**src/rtl/sap_control_sequencer.sv**
```systemverilog
// rtl/sap_control_sequencer.sv - six-state ring counter and opcode decoder for the 8-bit accumulator machine
module sap_control_sequencer (
  input  logic        clk,
  input  logic        clr_n,
  input  logic [3:0]  opcode,
  output logic [11:0] con,
  output logic        hlt,
  output logic [5:0]  t_state
);

  localparam logic [3:0] OP_LDA = 4'b0000;
  localparam logic [3:0] OP_ADD = 4'b0001;
  localparam logic [3:0] OP_SUB = 4'b0010;
  localparam logic [3:0] OP_OUT = 4'b1110;
  localparam logic [3:0] OP_HLT = 4'b1111;

  localparam logic [5:0] T1 = 6'b000001;
  localparam logic [5:0] T2 = 6'b000010;
  localparam logic [5:0] T3 = 6'b000100;
  localparam logic [5:0] T4 = 6'b001000;
  localparam logic [5:0] T5 = 6'b010000;
  localparam logic [5:0] T6 = 6'b100000;

  localparam int CP = 11, EP = 10, LM = 9, CE = 8, LI = 7, EI = 6;
  localparam int LA = 5,  EA = 4,  SU = 3, EU = 2, LB = 1, LO = 0;

  logic        halted;
  logic        hlt_decode;
  logic [11:0] con_decode;

  assign hlt_decode = (t_state == T4) && (opcode == OP_HLT);

  always_ff @(posedge clk or negedge clr_n) begin
    if (!clr_n) begin
      t_state <= T1;
      halted  <= 1'b0;
    end else if (halted) begin
      t_state <= t_state;
    end else if (hlt_decode) begin
      // ring stays parked at T4 from here until the next reset
      halted  <= 1'b1;
    end else begin
      t_state <= {t_state[4:0], t_state[5]};
    end
  end

  always_comb begin
    con_decode = 12'h000;
    if (!halted) begin
      case (t_state)
        T1: begin
          con_decode[EP] = 1'b1;
          con_decode[LM] = 1'b1;
        end
        T2: con_decode[CP] = 1'b1;
        T3: begin
          con_decode[CE] = 1'b1;
          con_decode[LI] = 1'b1;
        end
        T4: begin
          if (opcode == OP_LDA || opcode == OP_ADD || opcode == OP_SUB) begin
            con_decode[EI] = 1'b1;
            con_decode[LM] = 1'b1;
          end else if (opcode == OP_OUT) begin
            con_decode[EA] = 1'b1;
            con_decode[LO] = 1'b1;
          end
        end
        T5: begin
          if (opcode == OP_LDA) begin
            con_decode[CE] = 1'b1;
            con_decode[LA] = 1'b1;
          end else if (opcode == OP_ADD || opcode == OP_SUB) begin
            con_decode[CE] = 1'b1;
            con_decode[LB] = 1'b1;
          end
        end
        T6: begin
          // su rides with eu so the ALU carry-in completes the two's-complement subtract
          if (opcode == OP_ADD || opcode == OP_SUB) begin
            con_decode[EU] = 1'b1;
            con_decode[LA] = 1'b1;
            con_decode[SU] = (opcode == OP_SUB);
          end
        end
        default: con_decode = 12'h000;
      endcase
    end
  end

  assign con = clr_n ? con_decode : 12'h000;
  assign hlt = clr_n & (halted | hlt_decode);

endmodule

```
**config.mk**
```make
export PLATFORM = asap7
export DESIGN_NAME = sap_control_sequencer
export DESIGN_NICKNAME = d
export VERILOG_FILES = /design/src/rtl/sap_control_sequencer.sv
export SDC_FILE = /design/constraint.sdc
export NUM_CORES = 1
export LEC_CHECK = 0
export BUFFER_PORTS_ARGS = -buffer_cell BUFx2_ASAP7_75t_R
export CORE_AREA = 1 1 5.3 5.5
export CORNER = TC
export CTS_BUF_LIST = BUFx4_ASAP7_75t_R BUFx8_ASAP7_75t_R
export CTS_CLUSTER_SIZE = 28
export DETAILED_ROUTE_END_ITERATION = 6
export DIE_AREA = 0 0 6.3 6.5
export GPL_TIMING_DRIVEN = 0
export HOLD_SLACK_MARGIN = 6.0
export PLACE_DENSITY = 0.85
export SLEW_MARGIN = 5
export SYNTH_ARGS = -nofsm -noshare
export SYNTH_HDL_FRONTEND = slang
export SYNTH_SLANG_ARGS = --single-unit
```
**constraint.sdc**
```tcl
# times in ps, capacitances in fF
create_clock -name clk -period 220 [get_ports clk]
set_clock_uncertainty 15 [all_clocks]
set_input_delay 11 -clock clk [delete_from_list [all_inputs] [get_ports clk]]
set_output_delay 11 -clock clk [all_outputs]
set_load 10 [all_outputs]
```
==> results of run 1 <==
==> stage by stage <==
stage	setup slack [ps]	setup TNS [ps]	util [%]	power [mW]
floorplan	-38.6	-311	-	0.0251
global placement	-61.6	-538	63.2	0.0287
detailed placement	-62.7	-569	63.2	0.0289
CTS	-68.5	-733	81.7	0.0751
global route	-74.9	-896	83.5	0.0774
finish	-71.5	-820	83.5	0.0751
==> logic make-up (layout without fill, tap and decap cells) <==
family | Yosys count | after routing | synth area share, %
other cells | 1 | 7 | 0.559
flops | 7 | 7 | 33.9
simple gates | 34 | 34 | 44.9
compound gates | 9 | 9 | 11.7
buf+inv | 12 | 57 | 8.94
==> per-layer routing <==
layer / wire length [um] / track usage (%) / part of all wire, %
M2: 66 / 11.4 / 29
M3: 129 / 18.0 / 56
M4: 28 / 3.50 / 12
M5: 6 / 2.64 / 2.6
M6: 0 / 0 / 0
M7: 0 / 0 / 0
==> report_power, final <==
part / switching [mW] / total, mW / internal [mW]
sequential: 0 / 0.0203 / 0.0203
combinational: 0.00563 / 0.00929 / 0.00364
clock: 0.0133 / 0.0455 / 0.0322
total: 0.0189 / 0.0751 / 0.0561
==> worst max path at each step <==
stage,from,end,slack [ps],cells past startpoint
after global placement,t_state[5]$_DFFE_PN0P_,hlt,-62,6
after detailed placement,t_state[5]$_DFFE_PN0P_,hlt,-63,6
after CTS,t_state[0]$_DFFE_PN1P_,con[5],-69,6
after floorplan,t_state[5]$_DFFE_PN0P_,con[4],-39,4
final,t_state[0]$_DFFE_PN1P_,con[5],-72,6
after global routing,t_state[0]$_DFFE_PN1P_,con[5],-75,6
==> final cells by class <==
cell class,instances,area (um2),share of cell area [%]
Buffer,2,0.292,1.89
Clock buffer,4,0.408,2.65
Inverter,10,0.642,4.17
Multi-Input combinational cell,43,5.28,34.3
Sequential cell,7,2.65,17.2
Tap cell,32,0.933,6.06
Tie cell,7,0.306,1.99
Timing Repair Buffer,41,4.88,31.7
==> worst max-delay path, stage by stage (launching register included) <==
cell and delay (ps):
DFFASRHQNx1 60, BUFx3 23, AND4x1 32, AND3x2 33, AND3x1 26, OA21x2 22
BUFx6f 22
==> state kept, by name, summed over array words and instances, names as in the netlist <==
signal   count
t_state      6
halted       1
==> what timing repair did <==
| item | in CTS | in global routing |
|---|---|---|
| pin swaps | 8 | 7 |
| hold endpoints to repair | 7 | 0 |
| hold buffers | 3 | 0 |
| gates resized for setup | 48 | 7 |
| endpoints found under the setup margin | 20 | 21 |
| setup buffers | 12 | 4 |
==> cell usage in the layout, fill, tap and decap left out, drive strengths merged, types with 3 or more instances in the layout <==
| cell | instances |
|---|---|
| BUF | 47 |
| NAND2 | 3 |
| DFFASRHQN | 7 |
| OA21 | 9 |
| TIEHI | 7 |
| AND3 | 7 |
| AND5 | 6 |
| AND2 | 7 |
| INV | 10 |
| OR3 | 4 |
| AND4 | 3 |
==> flow_summary.toml, run 1 <==
[clock_network]
htree_levels = 1
clock_latency_ps = 46
path_clk_slew_ps = 12
clock-sinks = 7
cts_buffer_depth = 2
cts_tree = "built"
cts_buffers = 3
cts_root_buf = "BUFx4"

[detailed_routing]
first_pass_iters = 2
drc = 0
wl_per_cell_um = 1.58
viasPerCell = 5.46
drt_iter0_drc = 7
via_count = 797
finalWirelength_um = 231
drtAntennaViolNets = 0

[critical_path]
end_kind = "output port"
cp.arrival_ps = 266
required_ps = 194
reg2reg_depth = 5
start_kind = "flop"
reg2reg_from = "t_state[0]$_DFFE_PN1P_"
criticalPathCategory = "reg -> out"
r2r-end = "t_state[5]$_DFFE_PN0P_"
path_max_fanout = 3
regToRegSetupSlack_ps = -21

[placement]
hpwl_um = 145
place_area_um2 = 11.6
gp_congestion = 0.500
dp.cells = 125
port_buffers = 24

[floorplan]
pin_count = 25
die_h_um = 6.50
die_x_um = 6.30
coreArea_um2 = 18.4
die-area_um2 = 41.0
num_rows = 16
start_util_pct = 42.5

[sta]
max_clock_freq_mhz = 3430
tightest_slew_ps = 50.9
final.min_clock_period_ps = 292
hold_slack_ps = 8.43
setup_violations = 19
period_share_pct = 133
finalHoldViolCount = 0
layout_setup_ws_ps = -71.5
rsz0062_at_grt = "true"
slew_viol_final = 0
relSlewSlack_pct = 84.1

[finish]
nNetsFinal = 121
fill_cells = 74
diodes = 0
stdcell_count = 146
areaGrowthSynthToFinish_pct = 96.7
drive_gt1_share_pct = 71.9
final_area_um2 = 15.4

[logic_synthesis]
synth-async-reset-ratio_pct = 100
synth_cell_types = 22
yosys-top-cells-area = "DFFASRHQNx1, OA21x2, AND5x1"
synth.most_common_cell = "OA21x2"
synth-seq-area-share_pct = 33.9
syn_area_um2 = 7.83
synth-seq-cells = 7
syn_area_per_cell_um2 = 0.124
synthCells = 63
ys.flop_type = "DFFASRHQNx1"
synth_top_cell_by_area = "DFFASRHQNx1"
synth_warnings = 1
synth_top_area_share_pct = 33.9
synth_commonest_cells = "OA21x2, DFFASRHQNx1, INVx1"

[global_routing]
grt_max_degree = 8
groute.usage.overall_pct = 7.39
grt_pass1_vias = 822
grt-ovfl-total = 0
grt_pass1_wl_um = 377

[power_and_ir_drop]
p_per_area_mw_per_mm2 = 4870
leakagePower_nw = 22.4
vdd.ir_drop.worst_mv = 1.52

[hold_path]
hold_class = "in -> async"

[status]
status = "finished, violations left"
violations = "setup timing"

[run]
cap_viol_max_count = 0
No activity file was read; power rests on OpenSTA's default activity.
==> run 2, diff against run 1 <==
--- a/config.mk
+++ b/config.mk
@@ -6,12 +6,12 @@
 export NUM_CORES = 1
 export LEC_CHECK = 0
 export BUFFER_PORTS_ARGS = -buffer_cell BUFx2_ASAP7_75t_R
-export CORE_AREA = 1 1 5.3 5.5
+export CORE_AREA = 2 2 6.3 6.5
 export CORNER = TC
 export CTS_BUF_LIST = BUFx4_ASAP7_75t_R BUFx8_ASAP7_75t_R
 export CTS_CLUSTER_SIZE = 28
 export DETAILED_ROUTE_END_ITERATION = 6
-export DIE_AREA = 0 0 6.3 6.5
+export DIE_AREA = 0 0 8.3 8.5
 export GPL_TIMING_DRIVEN = 0
 export HOLD_SLACK_MARGIN = 6.0
 export PLACE_DENSITY = 0.85
==> run 2 against run 1 <==
The run still ends with setup timing unresolved. Largest power group unchanged. Combinational power grew 4.4%. Total power grew 1.4%. Largest cell class is now buffers. Final cell count is 2.1% higher. Design area increased by 3.2%. Clock-buffer cell count unchanged. Sequential share of layout area shrank 0.54 points. Die area grew 72%. Worst hold slack better by 1.9 ps. Wire length increased by 26%. Clock power increased by 2%. Sequential power about the same.
==> flow_summary.toml, run 2 (synthesis gave the netlist of run 1 again) <==
[sta]
max_clock_freq_mhz = 3370
relSlewSlack_pct = 83.8
final.min_clock_period_ps = 297
layout_setup_ws_ps = -76.5
setup_violations = 20
rsz0062_at_grt = "true"
finalHoldViolCount = 0
hold_slack_ps = 10.4
period_share_pct = 135
slew_viol_final = 0
tightest_slew_ps = 51.7

[power_and_ir_drop]
p_comb_share_pct = 12.7
vdd.ir_drop.worst_mv = 1.45
clock_power_share_pct = 60.7
p_per_area_mw_per_mm2 = 4790
p_seq_share_pct = 26.6
p_int_mw = 0.0561
leakagePower_nw = 23.7
swShare_pct = 26.2
switchingPower_mw = 0.0200

[finish]
nNetsFinal = 124
layout_commonest_cell = "BUFx3"
diodes = 0
reg_top3 = "t_state (6), halted (1)"
areaGrowthSynthToFinish_pct = 103
final_cell_mix = "BUFx3, BUFx6f, BUFx2, OA21x2"
stdcell_count = 149
largest_reg_flops = 6
largest_register = "t_state"
drive_gt1_share_pct = 72.6

[detailed_routing]
drc = 0
drtAntennaViolNets = 0
viasPerCell = 5.72
via_count = 853
first_pass_iters = 4
wl_per_cell_um = 1.96
drt_iter0_drc = 24
finalWirelength_um = 292

[critical_path]
slowest_stage = "DFFASRHQNx1"
path_delay_family = "simple AND/OR/NAND/NOR gates"
criticalPathCategory = "reg -> out"
reg2reg_depth = 6
start_kind = "flop"
cp_num_buf_inv = 2
slowest_delay_ps = 59
path_common_cell = "BUFx6f"
path_max_fanout = 4
cp.depth = 6
end_kind = "output port"
required_ps = 194
cp.arrival_ps = 271
crit_chain = "BUFx6f -> AND4x1 -> AND3x2 -> AND3x1 -> OA21x2 -> BUFx6f"

[global_routing]
groute.usage.overall_pct = 4.86
grt_max_degree = 8
grt-ovfl-total = 0
grt_pass1_vias = 843
grt_pass1_wl_um = 422

[status]
status = "finished, violations left"
violations = "setup timing"

[clock_network]
clock-sinks = 7
htree_levels = 1
cts_tree = "built"
path_clk_slew_ps = 13
cts_buffers = 3
cts_buffer_depth = 2
clock_latency_ps = 46
cts_root_buf = "BUFx4"

[floorplan]
start_util_pct = 43.0
num_rows = 16
pin_count = 25
die_x_um = 8.30
coreArea_um2 = 18.2
die_h_um = 8.50
die-area_um2 = 70.6

[placement]
port_buffers = 24
dp_slack_ps = -64.3
hpwl_um = 175
dp.cells = 125
gp_congestion = 0.514

[run]
cap_viol_max_count = 0

[hold_path]
hold_class = "in -> async"
[run 2: layout make-up]
class / count / area, um2
plain buffers: 2 / 0.292
clock buffers: 4 / 0.408
fillers: 58 / 2.30
inverters: 10 / 0.656
multi-input cells: 43 / 5.34
flip-flops and latches: 7 / 2.65
well taps: 32 / 0.933
tie cells: 7 / 0.306
repair buffers: 44 / 5.31
[run 2: worst paths after layout]
check                           slack (ps)                   start                     end
min in group clk                        44               opcode[1]        halted$_DFF_PN0_
worst min-delay path                    10                   clr_n        halted$_DFF_PN0_
worst min register to register          85  t_state[4]$_DFFE_PN0P_  t_state[4]$_DFFE_PN0P_
max in group asynchronous              145                   clr_n  t_state[0]$_DFFE_PN1P_
worst max-delay path                   -77  t_state[3]$_DFFE_PN0P_                  con[5]
worst max register to register         -38  t_state[5]$_DFFE_PN0P_  t_state[2]$_DFFE_PN0P_
[run 2: metal layers]
| metal | track usage (%) | part of all wire [%] | vias up | wire (um) |
|---|---|---|---|---|
| M7 | 0 | 0 | - | 0 |
| M6 | 0 | 0 | 0 | 0 |
| M5 | 2.13 | 4.8 | 0 | 14 |
| M4 | 2.46 | 13 | 14 | 37 |
| M3 | 10.7 | 51 | 80 | 148 |
| M2 | 8.35 | 31 | 439 | 91 |
| M1 | - | - | 320 | - |
[run 2: worst register-to-register path: stages (launching register included)]
cell and delay, ps:
DFFASRHQNx1 67, AND4x2 48, AND5x2 41, NOR2x2 18, BUFx3 23, BUFx6f 17, OA21x2 24
[run 2: power by group through the flow]
stage / Sequential, mW / Combinational (mW) / Clock [mW]
finish: 0.0203 / 0.00970 / 0.0462
global route: 0.0202 / 0.0101 / 0.0486
CTS: 0.0203 / 0.00913 / 0.0461
detailed placement: 0.0207 / 0.00813 / 0
global placement: 0.0207 / 0.00798 / 0
floorplan: 0.0207 / 0.00436 / 0
[run 2: stage by stage]
step / util, % / TNS, ps / power, mW / cell area, um2
2_1_floorplan: - / -311 / 0.0251 / 8.97
3_3_place_gp: 64.0 / -547 / 0.0287 / 11.6
3_5_place_dp: 64.0 / -575 / 0.0288 / 11.6
4_1_cts: 83.2 / -937 / 0.0755 / 15.1
5_1_grt: 87.3 / -1114 / 0.0789 / 15.9
6_report: 87.3 / -1014 / 0.0761 / 15.9
[run 2: timing repair]
action,CTS,global route
setup buffers,14,4
setup endpoints to repair,21,23
gates resized for setup,48,12
hold buffers,3,0
hold endpoints to repair,7,0
pin swaps,11,12
